<file path="src/rtl/serial_mag_cmp_ctrl_pkg.sv">
// Shared definitions for the serial magnitude comparator controller.
// Holds the FSM state encoding and the one-hot {gt,eq,lt} result encoding.
package serial_cmp_pkg;

    localparam logic [1:0] ST_IDLE = 2'd0;
    localparam logic [1:0] ST_SCAN = 2'd1;
    localparam logic [1:0] ST_FIN  = 2'd2;

    typedef enum logic [1:0] {
        IDLE = ST_IDLE,
        SCAN = ST_SCAN,
        FIN  = ST_FIN
    } state_t;

    // Result one-hot ordered as {gt, eq, lt}; RES_NONE means "not decided yet".
    localparam logic [2:0] RES_GT   = 3'b100;
    localparam logic [2:0] RES_EQ   = 3'b010;
    localparam logic [2:0] RES_LT   = 3'b001;
    localparam logic [2:0] RES_NONE = 3'b000;

endpackage

</file>
<file path="src/rtl/serial_mag_cmp_ctrl_if.sv">
// Requester-side bus of the serial magnitude comparator.
//   start/a/b : request and operands (requester -> controller)
//   ready     : controller idle and able to accept
//   done      : one-cycle pulse when gt/eq/lt become valid
//   gt/eq/lt  : one-hot result, held until the next accepted request
// master = requester, slave = controller.
interface serial_mag_cmp_ctrl_if #(
    parameter int unsigned W = 8
);
    logic         start;
    logic [W-1:0] a;
    logic [W-1:0] b;
    logic         ready;
    logic         done;
    logic         gt;
    logic         eq;
    logic         lt;

    modport master (
        output start, a, b,
        input  ready, done, gt, eq, lt
    );

    modport slave (
        input  start, a, b,
        output ready, done, gt, eq, lt
    );
endinterface

</file>
<file path="src/rtl/serial_mag_cmp_ctrl_cmp2_slice.sv">
// Combinational 2-bit unsigned magnitude compare slice.
//   x, y : 2-bit slice operands
//   x_gt : x > y
//   x_lt : x < y   (neither set means equal)
module cmp2_slice (
    input  logic [1:0] x,
    input  logic [1:0] y,
    output logic       x_gt,
    output logic       x_lt
);
    assign x_gt = (x > y);
    assign x_lt = (x < y);
endmodule

</file>
<file path="src/rtl/serial_mag_cmp_ctrl.sv">
// Serial W-bit unsigned magnitude comparator controller.
// Steps one shared 2-bit compare slice over the latched operands, MS slice
// first, one slice per clock, and reports a registered one-hot gt/eq/lt.
//   clk     : system clock, rising edge
//   reset_n : asynchronous active-low reset
//   bus     : slave side of serial_mag_cmp_ctrl_if (start/a/b in,
//             ready/done/gt/eq/lt out, all outputs registered)
// Build option: define SERIAL_CMP_EARLY_EXIT_EN to leave the scan on the
// first unequal slice (variable latency); otherwise all NS slices are always
// visited and latency is constant.
module serial_mag_cmp_ctrl
    import serial_cmp_pkg::*;
#(
    parameter int unsigned W = 8
) (
    input  logic                 clk,
    input  logic                 reset_n,
    serial_mag_cmp_ctrl_if.slave bus
);

    localparam int unsigned NS = W / 2;
    localparam int unsigned IW = (NS > 1) ? $clog2(NS) : 1;

    state_t        state_q, state_d;
    logic [IW-1:0] idx_q,   idx_d;
    logic [W-1:0]  a_q,     a_d;
    logic [W-1:0]  b_q,     b_d;
    logic [2:0]    res_q,   res_d;
    logic          ready_q, ready_d;
    logic          done_q,  done_d;
`ifndef SERIAL_CMP_EARLY_EXIT_EN
    // First unequal slice seen so far; later slices must not override it.
    logic [2:0]    pend_q,  pend_d;
    logic [2:0]    res_now;
`endif

    // Slice views of the latched operands, indexed by slice number.
    logic [1:0] a_sl [NS];
    logic [1:0] b_sl [NS];
    for (genvar g = 0; g < NS; g++) begin : g_slice
        assign a_sl[g] = a_q[2*g+1 -: 2];
        assign b_sl[g] = b_q[2*g+1 -: 2];
    end

    logic       sl_gt, sl_lt;
    logic [2:0] slice_res;

    // Single shared slice comparator, muxed by the current slice index.
    cmp2_slice u_slice (
        .x    (a_sl[idx_q]),
        .y    (b_sl[idx_q]),
        .x_gt (sl_gt),
        .x_lt (sl_lt)
    );

    assign slice_res = sl_gt ? RES_GT : (sl_lt ? RES_LT : RES_NONE);

    // State and datapath registers.
    always_ff @(posedge clk or negedge reset_n) begin
        if (!reset_n) begin
            state_q <= IDLE;
            idx_q   <= '0;
            a_q     <= '0;
            b_q     <= '0;
            res_q   <= RES_NONE;
            ready_q <= 1'b1;
            done_q  <= 1'b0;
`ifndef SERIAL_CMP_EARLY_EXIT_EN
            pend_q  <= RES_NONE;
`endif
        end else begin
            state_q <= state_d;
            idx_q   <= idx_d;
            a_q     <= a_d;
            b_q     <= b_d;
            res_q   <= res_d;
            ready_q <= ready_d;
            done_q  <= done_d;
`ifndef SERIAL_CMP_EARLY_EXIT_EN
            pend_q  <= pend_d;
`endif
        end
    end

    // Next-state and next-register values.
    always_comb begin
        state_d = state_q;
        idx_d   = idx_q;
        a_d     = a_q;
        b_d     = b_q;
        res_d   = res_q;
`ifndef SERIAL_CMP_EARLY_EXIT_EN
        pend_d  = pend_q;
        res_now = (pend_q != RES_NONE) ? pend_q : slice_res;
`endif

        unique case (state_q)
            IDLE: begin
                if (bus.start) begin
                    a_d     = bus.a;
                    b_d     = bus.b;
                    idx_d   = IW'(NS - 1);
                    res_d   = RES_NONE;
`ifndef SERIAL_CMP_EARLY_EXIT_EN
                    pend_d  = RES_NONE;
`endif
                    state_d = SCAN;
                end
            end

            SCAN: begin
`ifdef SERIAL_CMP_EARLY_EXIT_EN
                if (slice_res != RES_NONE) begin
                    res_d   = slice_res;
                    state_d = FIN;
                end else if (idx_q == '0) begin
                    res_d   = RES_EQ;
                    state_d = FIN;
                end else begin
                    idx_d   = idx_q - IW'(1);
                end
`else
                pend_d = res_now;
                if (idx_q == '0) begin
                    res_d   = (res_now != RES_NONE) ? res_now : RES_EQ;
                    state_d = FIN;
                end else begin
                    idx_d   = idx_q - IW'(1);
                end
`endif
            end

            FIN: begin
                state_d = IDLE;
            end

            default: begin
                state_d = IDLE;
            end
        endcase

        // Outputs are registered from the state being entered.
        ready_d = (state_d == IDLE);
        done_d  = (state_d == FIN);
    end

    assign bus.ready = ready_q;
    assign bus.done  = done_q;
    assign bus.gt    = res_q[2];
    assign bus.eq    = res_q[1];
    assign bus.lt    = res_q[0];

endmodule
</file>
<file path="src/flat_wrapper.sv">
// flat-port wrapper written by rule: the top's interface ports become plain ports
module serial_mag_cmp_ctrl_flat import serial_cmp_pkg::*;
#(
    parameter int unsigned W = 8
)
  (clk, reset_n, bus_start, bus_a, bus_b, bus_ready, bus_done, bus_gt, bus_eq, bus_lt);
  serial_mag_cmp_ctrl_if #(.W(W)) bus_i ();
  input  logic clk;
  input  logic reset_n;
  input wire logic [$bits(bus_i.start)-1:0] bus_start;
  input wire logic [$bits(bus_i.a)-1:0] bus_a;
  input wire logic [$bits(bus_i.b)-1:0] bus_b;
  output wire logic [$bits(bus_i.ready)-1:0] bus_ready;
  output wire logic [$bits(bus_i.done)-1:0] bus_done;
  output wire logic [$bits(bus_i.gt)-1:0] bus_gt;
  output wire logic [$bits(bus_i.eq)-1:0] bus_eq;
  output wire logic [$bits(bus_i.lt)-1:0] bus_lt;
  assign bus_i.start = bus_start;
  assign bus_i.a = bus_a;
  assign bus_i.b = bus_b;
  assign bus_ready = bus_i.ready;
  assign bus_done = bus_i.done;
  assign bus_gt = bus_i.gt;
  assign bus_eq = bus_i.eq;
  assign bus_lt = bus_i.lt;
  serial_mag_cmp_ctrl #(.W(W)) u_core (.clk(clk), .reset_n(reset_n), .bus(bus_i));
endmodule
</file>
<file path="config.mk">
export PLATFORM = asap7
export DESIGN_NAME = serial_mag_cmp_ctrl_flat
export DESIGN_NICKNAME = d
export VERILOG_FILES = /design/src/rtl/serial_mag_cmp_ctrl_pkg.sv /design/src/rtl/serial_mag_cmp_ctrl_if.sv /design/src/rtl/serial_mag_cmp_ctrl_cmp2_slice.sv /design/src/rtl/serial_mag_cmp_ctrl.sv /design/src/flat_wrapper.sv
export SDC_FILE = /design/constraint.sdc
export NUM_CORES = 1
export LEC_CHECK = 0
export BUFFER_PORTS_ARGS = -buffer_cell BUFx4_ASAP7_75t_R
export CAP_MARGIN = 20
export CORE_ASPECT_RATIO = 0.5
export CORE_UTILIZATION = 25
export CORNER = WC
export CTS_BUF_LIST = BUFx16f_ASAP7_75t_R
export DETAILED_ROUTE_END_ITERATION = 8
export PLACE_DENSITY_LB_ADDON = 0.05
export SLEW_MARGIN = 20
export SYNTH_ARGS = -nofsm -noshare
export SYNTH_HDL_FRONTEND = slang
export SYNTH_SLANG_ARGS = --single-unit
</file>
<file path="constraint.sdc">
# times in ps, capacitances in fF
create_clock -name clk -period 460 [get_ports clk]
set_clock_uncertainty 5 [all_clocks]
set_input_delay 69 -clock clk [delete_from_list [all_inputs] [get_ports clk]]
set_output_delay 69 -clock clk [all_outputs]
set_load 2 [all_outputs]
</file>
==> results.sh, run 1 <==
export IMPL_mean_area_per_synthesized_cell_um2=0.146
export IMPL_placement_io_buffers=23
export IMPL_vdd_ir_drop_worst_mv=3.39
export IMPL_power_switching_fraction_pct=34.4
export IMPL_cts_max_path_buffers=2
export IMPL_finish_utilization_pct=32.8
export IMPL_placement_rows=23
export IMPL_setup_worst_path_end="u_core.res_q[1]"
export IMPL_htree_levels=1
export IMPL_drtIter0Drc=42
export IMPL_clock_fmax_mhz=2290
export IMPL_floorplan_initialDensity_pct=25.5
export IMPL_postSynthRegisterBits=27
export IMPL_io_pin_count=24
export IMPL_tritoncts_num_sinks=27
export IMPL_ctsResizeCount=0
export IMPL_minimum_setup_slack_in_the_final_design_ps=23.2
export IMPL_areaGrowthSynthToFinish_pct=28.5
export IMPL_final_max_slew_viol_count=0
export IMPL_timing_reg2reg_setup_slack_ps=23
export IMPL_ys_flop_type="DFFASRHQNx1_ASAP7_75t_R"
export IMPL_timing_final_setup_violations=0
export IMPL_combinationalPowerShare_pct=48.0
export IMPL_finalCriticalPeriod_ps=437
export IMPL_wl_um=382
export IMPL_tritoncts_clock_tree="done"
export IMPL_cts_reportedPaths_clkPinSlew_ps=18
export IMPL_pre_cts_ws_ps=20.7
export IMPL_crit_arrival_ps=452
export IMPL_antenna_left=0
export IMPL_postCtsHoldBufs=0
export IMPL_run_status="completed"
export IMPL_grt_max_degree=28
export IMPL_netlist_area_um2=19.9
export IMPL_wl_per_cell_um=1.63
export IMPL_drc=0
export IMPL_detailedRoute_firstPassIterationCount=3
export IMPL_synth_cell_type_count=22
export IMPL_place_detailed_hpwl_um=282
export IMPL_share_seq_of_total_power_pct=34.3
export IMPL_post_place_cells=230
export IMPL_clockPowerShare_pct=17.7
export IMPL_fin_crit_sh_pct=95.0
export IMPL_total_clock_buffers_created_by_cts=3
export IMPL_route_vias_total=1314
export IMPL_grt_pass1_vias=1169
export IMPL_worst_endpoint_required_ps=475
export IMPL_fp_dieH_um=8.32
export IMPL_fin_tns_setup_ps=0
export IMPL_power_density_of_the_placed_cells_mw_per_mm2=12100
export IMPL_drive_gt1_share_pct=34.0
export IMPL_die_width_um=14.6
export IMPL_startpoint="u_core.idx_q[0]"
export IMPL_finalPower_uw=311
export IMPL_synth_cells=137
export IMPL_critical_path_reg2reg_endpoint="u_core.res_q[1]"
export IMPL_cap_violations=0
export IMPL_grt_first_pass_wirelength_um=595
export IMPL_worst_r2r_cell_count=8
export IMPL_grt_overflow=0
export IMPL_global_route_usage_total_pct=3.97
export IMPL_ctsRootBufferMaster="BUFx16f_ASAP7_75t_R"
export IMPL_core_region_area_um2=78.1
export IMPL_ys_seq_area_share_pct=51.3
export IMPL_highest_fanout_seen_on_the_critical_path=19
export IMPL_switching_power_uw=107
export IMPL_worstSkewPairLatency_ps=53
export IMPL_routed_via_density=5.62
export IMPL_transition_time_at_the_pin_with_the_least_slew_margin_ps=116
export IMPL_timing_critical_path_to_type="flip-flop"
export IMPL_static_leakage_power_uw=0.242
export IMPL_finalHoldViolations=0
export IMPL_num_nets_final=208
export IMPL_p_int_uw=204
export IMPL_timing_hold_worst_class="input port to async pin"
export IMPL_leading_cell_types_in_the_layout_fill_and_taps_excluded="DFFASRHQNx1_ASAP7_75t_R (27), TIEHIx1_ASAP7_75t_R (27), BUFx4_ASAP7_75t_R (23)"
export IMPL_place_congestion=0.487
export IMPL_dieArea_um2=122
export IMPL_yosysWarningCount=1
export IMPL_cts_setup_buffers=0
export IMPL_ys_async_sr_fraction_pct=100
export IMPL_setup_worst_path_class="flip-flop to flip-flop"
export IMPL_layoutNonFillerInstCount=234
export IMPL_setup_repair_after_global_routing_missed_its_margin="false"
export IMPL_worstSetupStartpointType="flip-flop"
export IMPL_antenna_cells_inserted=0
export IMPL_worst_slew_margin_relative_to_its_limit_pct=63.7
export IMPL_r2r_start="u_core.idx_q[0]"
## state kept, by name (all words and copies together), names as in the netlist
name / count
u_core.a_q: 8
u_core.b_q: 8
u_core.bus.done: 1
u_core.bus.ready: 1
u_core.idx_q: 2
u_core.pend_q: 3
u_core.res_q: 3
u_core.state_q: 1
## per-stage QoR
step	instance area, µm²	hold slack (ps)
5_1_grt	25.6	33.2
3_5_place_dp	24.6	79.9
6_report	25.6	29.3
4_1_cts	25.6	31.2
2_1_floorplan	21.1	21.2
3_3_place_gp	24.6	80.4
## layer usage
metal | up-vias | track usage, % | wire length (µm)
M1 | 517 | - | -
M2 | 737 | 10.8 | 199
M3 | 48 | 5.93 | 143
M4 | 12 | 1.97 | 27
M5 | 0 | 0.928 | 11
M6 | 0 | 0 | 0
M7 | - | 0 | 0
## Yosys cell counts, types with 2 or more instances
master,n,share of area [%]
AND2x2_ASAP7_75t_R,11,4.8
AND3x1_ASAP7_75t_R,2,0.88
AO21x1_ASAP7_75t_R,21,9.2
AO21x2_ASAP7_75t_R,2,1.0
AO31x2_ASAP7_75t_R,2,2.3
BUFx2_ASAP7_75t_R,4,1.5
DFFASRHQNx1_ASAP7_75t_R,27,51
INVx1_ASAP7_75t_R,17,3.7
NAND2x1_ASAP7_75t_R,10,4.4
NOR2x1_ASAP7_75t_R,14,6.1
OA211x2_ASAP7_75t_R,8,4.7
OA21x2_ASAP7_75t_R,5,2.6
OR2x2_ASAP7_75t_R,4,1.8
OR3x1_ASAP7_75t_R,2,0.88
## critical path, cell delays in order (launching register included)
cell and delay [ps]:
DFFASRHQNx1_ASAP7_75t_R 90, BUFx6f_ASAP7_75t_R 47, NAND2x1_ASAP7_75t_R 17, OA211x2_ASAP7_75t_R 57, OR2x2_ASAP7_75t_R 44, OA211x2_ASAP7_75t_R 49
AO21x1_ASAP7_75t_R 35, OA21x2_ASAP7_75t_R 38, OAI22x1_ASAP7_75t_R 19
## cell type report
type / count / area [µm²]
Clock inverter: 1 / 0.0437
Multi-Input combinational cell: 85 / 8.34
Tap cell: 46 / 1.34
Timing Repair Buffer: 27 / 2.73
Fill cell: 387 / 52.5
Inverter: 18 / 0.802
Clock buffer: 3 / 0.962
Tie cell: 27 / 1.18
Sequential cell: 27 / 10.2
## worst min path at each step
stage                             endpoint  cells past startpoint            start
after CTS                    u_core.a_q[0]                      1          reset_n
after global placement     u_core.res_q[1]                      1  u_core.res_q[1]
after global routing         u_core.a_q[0]                      1          reset_n
after detailed placement   u_core.res_q[1]                      1  u_core.res_q[1]
final                        u_core.a_q[0]                      1          reset_n
after floorplan           u_core.bus.ready                      0          reset_n
## power groups by stage
stage / Combinational, µW / Clock, µW / Sequential, µW
2_1_floorplan: 127 / 0 / 106
3_3_place_gp: 150 / 0 / 108
3_5_place_dp: 150 / 0 / 108
4_1_cts: 151 / 55.9 / 107
5_1_grt: 158 / 57.1 / 108
6_report: 149 / 54.9 / 107
## cells by family (layout without fill, tap and decap cells)
group | after synthesis | count (layout) | share of synthesized area (%)
DFF | 27 | 27 | 51.3
AOI/OAI and AO/OA | 40 | 40 | 21.4
and+or+nand+nor | 45 | 45 | 20.4
other | 1 | 27 | 0.219
buffers and inverters | 24 | 49 | 6.65
Power figures use the tool's default switching activity.
==> run 2: changes to the inputs <==
Settings changed: ABC_AREA set to 1, GPL_ROUTABILITY_DRIVEN set to 0.
==> results.sh, run 2 <==
export IMPL_synthMostInstantiatedCell="NOR2x1_ASAP7_75t_R"
export IMPL_htree_levels=1
export IMPL_yosysWarningCount=1
export IMPL_grt_max_degree=28
export IMPL_place_detailed_hpwl_um=326
export IMPL_total_clock_buffers_created_by_cts=3
export IMPL_grt_overflow=0
export IMPL_worst_slew_margin_relative_to_its_limit_pct=52.1
export IMPL_drc=0
export IMPL_postSynthRegisterBits=27
export IMPL_core_region_area_um2=92.2
export IMPL_final_common_cell="NOR2x1_ASAP7_75t_R"
export IMPL_worst_endpoint_required_ps=476
export IMPL_route_vias_total=1489
export IMPL_area_share_of_the_leading_cell_type_in_the_synthesized_netlist_pct=43.4
export IMPL_finalCriticalPeriod_ps=435
export IMPL_leading_cell_types_in_the_layout_fill_and_taps_excluded="NOR2x1_ASAP7_75t_R (40), DFFASRHQNx1_ASAP7_75t_R (27), TIEHIx1_ASAP7_75t_R (27)"
export IMPL_grt_first_pass_wirelength_um=704
export IMPL_cap_violations=0
export IMPL_cts_reportedPaths_clkPinSlew_ps=18
export IMPL_drtIter0Drc=26
export IMPL_placement_rows=25
export IMPL_crit_arrival_ps=451
export IMPL_highest_fanout_seen_on_the_critical_path=15
export IMPL_detailedRoute_firstPassIterationCount=2
export IMPL_timing_critical_path_to_type="flip-flop"
export IMPL_minimum_setup_slack_in_the_final_design_ps=24.8
export IMPL_synth_top_cell_by_area="DFFASRHQNx1_ASAP7_75t_R"
export IMPL_synth_top_cells_by_area="DFFASRHQNx1_ASAP7_75t_R (43%), NOR2x1_ASAP7_75t_R (15%), NAND2x1_ASAP7_75t_R (9.3%), AO21x1_ASAP7_75t_R (7.8%), AOI21x1_ASAP7_75t_R (6.4%)"
export IMPL_cts_max_path_buffers=2
export IMPL_timing_hold_worst_class="input port to async pin"
export IMPL_netlist_area_um2=23.6
export IMPL_p_int_uw=232
export IMPL_fin_tns_setup_ps=0
export IMPL_setup_worst_path_class="flip-flop to flip-flop"
export IMPL_synth_cell_type_count=19
export IMPL_transition_time_at_the_pin_with_the_least_slew_margin_ps=153
export IMPL_ys_seq_area_share_pct=43.4
export IMPL_clock_fmax_mhz=2300
export IMPL_wl_um=423
export IMPL_worstSetupStartpointType="flip-flop"
export IMPL_areaGrowthSynthToFinish_pct=24.6
export IMPL_run_status="completed"
export IMPL_share_seq_of_total_power_pct=27.6
export IMPL_grt_pass1_vias=1414
export IMPL_clockPowerShare_pct=13.5
export IMPL_num_nets_final=250
export IMPL_combinationalPowerShare_pct=58.9
export IMPL_global_route_usage_total_pct=4.10
export IMPL_power_switching_fraction_pct=43.6
export IMPL_pre_cts_ws_ps=16.1
export IMPL_ys_top_cells_by_count="NOR2x1_ASAP7_75t_R (40), DFFASRHQNx1_ASAP7_75t_R (27), NAND2x1_ASAP7_75t_R (25), AO21x1_ASAP7_75t_R (21), INVx1_ASAP7_75t_R (16)"
export IMPL_timing_reg2reg_setup_slack_ps=25
export IMPL_timing_final_setup_violations=0
export IMPL_mean_area_per_synthesized_cell_um2=0.135
export IMPL_dieArea_um2=140
export IMPL_multi_input_area_um2=11.4
export IMPL_drive_gt1_share_pct=20.9
export IMPL_tritoncts_num_sinks=27
export IMPL_finalHoldViolations=0
export IMPL_top_flop_regs="u_core.a_q x8, u_core.b_q x8"
export IMPL_worstSkewPairLatency_ps=53
export IMPL_routed_via_density=5.32
export IMPL_setup_repair_after_global_routing_missed_its_margin="false"
export IMPL_antenna_left=0
export IMPL_fp_dieH_um=8.87
export IMPL_antenna_cells_inserted=0
export IMPL_ys_async_sr_fraction_pct=100
export IMPL_final_max_slew_viol_count=0
export IMPL_placement_io_buffers=23
export IMPL_switching_power_uw=179
export IMPL_fin_worst_hold_slack_ps=30.8
export IMPL_wl_per_cell_um=1.51
export IMPL_ctsRootBufferMaster="BUFx16f_ASAP7_75t_R"
export IMPL_n_fill_cell=470
export IMPL_die_width_um=15.7
export IMPL_power_density_of_the_placed_cells_mw_per_mm2=14000
export IMPL_io_pin_count=24
export IMPL_vdd_ir_drop_worst_mv=3.29
export IMPL_ys_flop_type="DFFASRHQNx1_ASAP7_75t_R"
export IMPL_sequential_cell_area_um2=10.2
export IMPL_static_leakage_power_uw=0.262
export IMPL_floorplan_initialDensity_pct=25.6
export IMPL_synth_cells=175
export IMPL_fin_crit_sh_pct=94.6
export IMPL_tritoncts_clock_tree="done"
## run 2: cell types whose count changed after synthesis, moves of 4 or more
| cell | before | now |
|---|---|---|
| NOR2x1_ASAP7_75t_R | 14 | 40 |
| NAND2x1_ASAP7_75t_R | 10 | 25 |
| AOI21x1_ASAP7_75t_R | 0 | 13 |
| OAI21x1_ASAP7_75t_R | 0 | 11 |
| OA211x2_ASAP7_75t_R | 8 | 0 |
| AND2x2_ASAP7_75t_R | 11 | 7 |
| OA21x2_ASAP7_75t_R | 5 | 1 |
| OR2x2_ASAP7_75t_R | 4 | 0 |
## run 2: power by group through the flow
stage,combinational [µW],clock (µW),sequential [µW]
after CTS,238,56.9,114
after global placement,237,0,115
after detailed placement,238,0,115
after floorplan,216,0,112
after global routing,259,58.5,116
final,242,55.6,113
## run 2: worst max-delay path: stages, from the launching register on
cell and delay (ps):
DFFASRHQNx1_ASAP7_75t_R 90, BUFx6f_ASAP7_75t_R 46, INVx8_ASAP7_75t_R 21, NAND2x1_ASAP7_75t_R 19, AND2x2_ASAP7_75t_R 35, NOR2x1_ASAP7_75t_R 37
NOR2x1_ASAP7_75t_R 28, OAI21x1_ASAP7_75t_R 32, NAND2x1_ASAP7_75t_R 20, NOR2x1_ASAP7_75t_R 20, OAI21x1_ASAP7_75t_R 22, AOI21x1_ASAP7_75t_R 23
## run 2: area by class of cell
class	instances	share of cell area [%]
clock inverter	1	0.149
tap	50	4.96
inverter	18	3.12
sequential	27	34.8
clock buffer	3	3.27
tie	27	4.01
timing repair buffer	33	11.0
multi-input combinational	121	38.7
## run 2: layer usage
| layer | wire [µm] | global-route usage (%) | part of all wire (%) |
|---|---|---|---|
| M6 | 0 | 0 | 0 |
| M4 | 26 | 1.98 | 6.1 |
| M2 | 206 | 9.93 | 49 |
| M5 | 13 | 1.17 | 3.1 |
| M3 | 176 | 7.02 | 42 |
| M7 | 0 | 0 | 0 |
## run 2: final timing paths
path,end,startpoint,depth (start not counted)
max,u_core.res_q[2],u_core.idx_q[0],11
min,u_core.res_q[2],reset_n,1
max reg2reg,u_core.res_q[2],u_core.idx_q[0],11
min reg2reg,u_core.pend_q[2],u_core.pend_q[2],1
max in group asynchronous,u_core.bus.ready,reset_n,1
min in group clk,u_core.b_q[4],bus_b[4],2
## run 2: what timing repair did
item | 4_1_cts | 5_1_grt
resized for setup | 0 | 0
hold buffers | 0 | 0
setup endpoints to repair | 0 | 1
setup buffers | 0 | 6
## run 2: metrics by stage
step	power (µW)	std cells	instance area (µm²)	util, %
finish	411	280	29.4	31.9
global route	433	280	29.4	31.9
CTS	409	274	28.9	31.4
detailed placement	352	270	27.9	30.3
global placement	352	270	27.9	30.3
floorplan	328	201	24.7	-
## run 2: kinds of logic after synthesis
family | share of synthesized area [%]
flip-flops | 43.4
other | 0.185
AO/OA/AOI/OAI | 20.1
AND/OR/NAND/NOR | 28.2
buffers and inverters | 8.21
==> run 3: changes to the inputs <==
Settings changed: BUFFER_PORTS_ARGS -buffer_cell BUFx4_ASAP7_75t_R to -buffer_cell BUFx2_ASAP7_75t_R.
==> results.sh, run 3 (synthesized netlist as in run 2, its figures left out) <==
export IMPL_place_detailed_hpwl_um=330
export IMPL_grt_overflow=0
export IMPL_r2r_start="u_core.idx_q[0]"
export IMPL_antenna_left=0
export IMPL_fp_dieH_um=8.87
export IMPL_run_status="completed"
export IMPL_die_width_um=15.7
export IMPL_worst_slew_margin_relative_to_its_limit_pct=38.4
export IMPL_grt_first_pass_wirelength_um=682
export IMPL_htree_levels=1
export IMPL_floorplan_initialDensity_pct=25.6
export IMPL_detailedRoute_firstPassIterationCount=2
export IMPL_critical_path_reg2reg_endpoint="u_core.res_q[2]"
export IMPL_finalPower_uw=406
export IMPL_drc=0
export IMPL_static_leakage_power_uw=0.243
export IMPL_finish_utilization_pct=31.0
export IMPL_worstSkewPairLatency_ps=53
export IMPL_worst_endpoint_required_ps=474
export IMPL_cts_max_path_buffers=2
export IMPL_leading_cell_types_in_the_layout_fill_and_taps_excluded="NOR2x1_ASAP7_75t_R (39), BUFx2_ASAP7_75t_R (28), DFFASRHQNx1_ASAP7_75t_R (27), TIEHIx1_ASAP7_75t_R (27), NAND2x1_ASAP7_75t_R (25)"
export IMPL_clock_fmax_mhz=2290
export IMPL_tritoncts_clock_tree="done"
export IMPL_highest_fanout_seen_on_the_critical_path=15
export IMPL_power_density_of_the_placed_cells_mw_per_mm2=14200
export IMPL_timing_reg2reg_setup_slack_ps=23
export IMPL_setup_worst_path_class="flip-flop to flip-flop"
export IMPL_grt_max_degree=28
export IMPL_setup_worst_path_end="u_core.res_q[2]"
export IMPL_timing_hold_worst_class="input port to flip-flop"
export IMPL_placement_rows=25
export IMPL_wl_per_cell_um=1.53
export IMPL_cap_violations=0
export IMPL_finalCriticalPeriod_ps=437
export IMPL_num_nets_final=248
export IMPL_drive_gt1_share_pct=21.1
export IMPL_finalHoldViolations=0
export IMPL_design_area_um2=28.6
export IMPL_timing_final_setup_violations=0
export IMPL_core_region_area_um2=92.2
export IMPL_route_vias_total=1458
export IMPL_postCtsHoldBufs=0
export IMPL_wl_um=425
export IMPL_crit_arrival_ps=451
export IMPL_final_common_cell="NOR2x1_ASAP7_75t_R"
export IMPL_timing_critical_path_to_type="flip-flop"
export IMPL_top_flop_regs="u_core.a_q x8, u_core.b_q x8"
export IMPL_min_delay_start="bus_a[7]"
export IMPL_tritoncts_num_sinks=27
export IMPL_worst_r2r_cell_count=10
export IMPL_startpoint="u_core.idx_q[0]"
export IMPL_grt_pass1_vias=1361
export IMPL_n_fill_cell=462
export IMPL_total_clock_buffers_created_by_cts=3
export IMPL_io_pin_count=24
export IMPL_setup_repair_after_global_routing_missed_its_margin="false"
export IMPL_ctsRootBufferMaster="BUFx16f_ASAP7_75t_R"
export IMPL_vdd_ir_drop_worst_mv=2.57
export IMPL_worstSetupStartpointType="flip-flop"
export IMPL_fin_crit_sh_pct=95.0
export IMPL_instance_area_after_placement_um2=27.2
export IMPL_areaGrowthSynthToFinish_pct=21.2
export IMPL_routed_via_density=5.24
export IMPL_final_max_slew_viol_count=0
export IMPL_dieArea_um2=140
export IMPL_antenna_cells_inserted=0
export IMPL_cts_reportedPaths_clkPinSlew_ps=18
export IMPL_fin_tns_setup_ps=0
export IMPL_placement_io_buffers=23
export IMPL_transition_time_at_the_pin_with_the_least_slew_margin_ps=197
export IMPL_global_route_usage_total_pct=3.99
export IMPL_drtIter0Drc=42
run 3: cell count changes in the layout (fill, tap and decap cells not counted):
| cell | previous run | this run |
|---|---|---|
| BUFx6f_ASAP7_75t_R | 2 | 1 |
| NOR2x2_ASAP7_75t_R | 1 | 2 |
| INVx1_ASAP7_75t_R | 17 | 16 |
| INVx2_ASAP7_75t_R | 0 | 1 |
| BUFx3_ASAP7_75t_R | 1 | 2 |
| NOR2x1_ASAP7_75t_R | 40 | 39 |
| BUFx2_ASAP7_75t_R | 7 | 28 |
| BUFx4_ASAP7_75t_R | 23 | 0 |
run 3: how the worst min path moves through the flow:
stage               cells after the start               end
floorplan                               0  u_core.bus.ready
global placement                        1  u_core.pend_q[0]
detailed placement                      1  u_core.pend_q[2]
CTS                                     2     u_core.b_q[7]
global route                            2     u_core.b_q[0]
finish                                  2     u_core.a_q[7]
run 3: layout make-up:
class / instances / area (µm²) / share of cell area, %
inverter: 18 / 0.919 / 3.21
multi-input combinational: 121 / 11.4 / 40.0
tap: 50 / 1.46 / 5.09
clock inverter: 1 / 0.0583 / 0.204
tie: 27 / 1.18 / 4.13
clock buffer: 3 / 0.962 / 3.36
sequential: 27 / 10.2 / 35.8
timing repair buffer: 31 / 2.36 / 8.25
run 3: timing repair:
action	4_1_cts	5_1_grt
setup buffers	0	4
endpoints found under the setup margin	0	3
resized for setup	0	1
run 3: critical path, stage by stage (launching register included):
cell and delay (ps):
DFFASRHQNx1_ASAP7_75t_R 91, BUFx6f_ASAP7_75t_R 46, BUFx2_ASAP7_75t_R 39, AO21x1_ASAP7_75t_R 33, OAI21x1_ASAP7_75t_R 41, NOR2x1_ASAP7_75t_R 34
OAI21x1_ASAP7_75t_R 25, NOR2x1_ASAP7_75t_R 21, NOR2x1_ASAP7_75t_R 19, OAI21x1_ASAP7_75t_R 22, AOI21x1_ASAP7_75t_R 24
run 3: routing by layer:
layer | wire, µm | GRT usage (%) | vias to the layer above
M5 | 16 | 1.29 | 0
M2 | 205 | 9.49 | 792
M6 | 0 | 0 | 0
M4 | 24 | 1.95 | 14
M1 | - | - | 623
M7 | 0 | 0 | -
M3 | 180 | 6.84 | 29
run 3: power breakdown:
group / internal, µW / switching, µW / leakage, µW
Sequential: 93.3 / 20.1 / 0.0637
Clock: 35.8 / 19.8 / 0.0219
Combinational: 96.7 / 140 / 0.157
Total: 226 / 180 / 0.243
run 3: per-stage QoR:
step                      setup WS, ps  hold WS (ps)  cells
after floorplan                   36.7          21.2    201
after detailed placement          15.0          87.2    270
after global routing              1.98          39.6    278
final                             23.0          41.5    278
after global placement            18.6          87.6    270
after CTS                         14.0          41.0    274
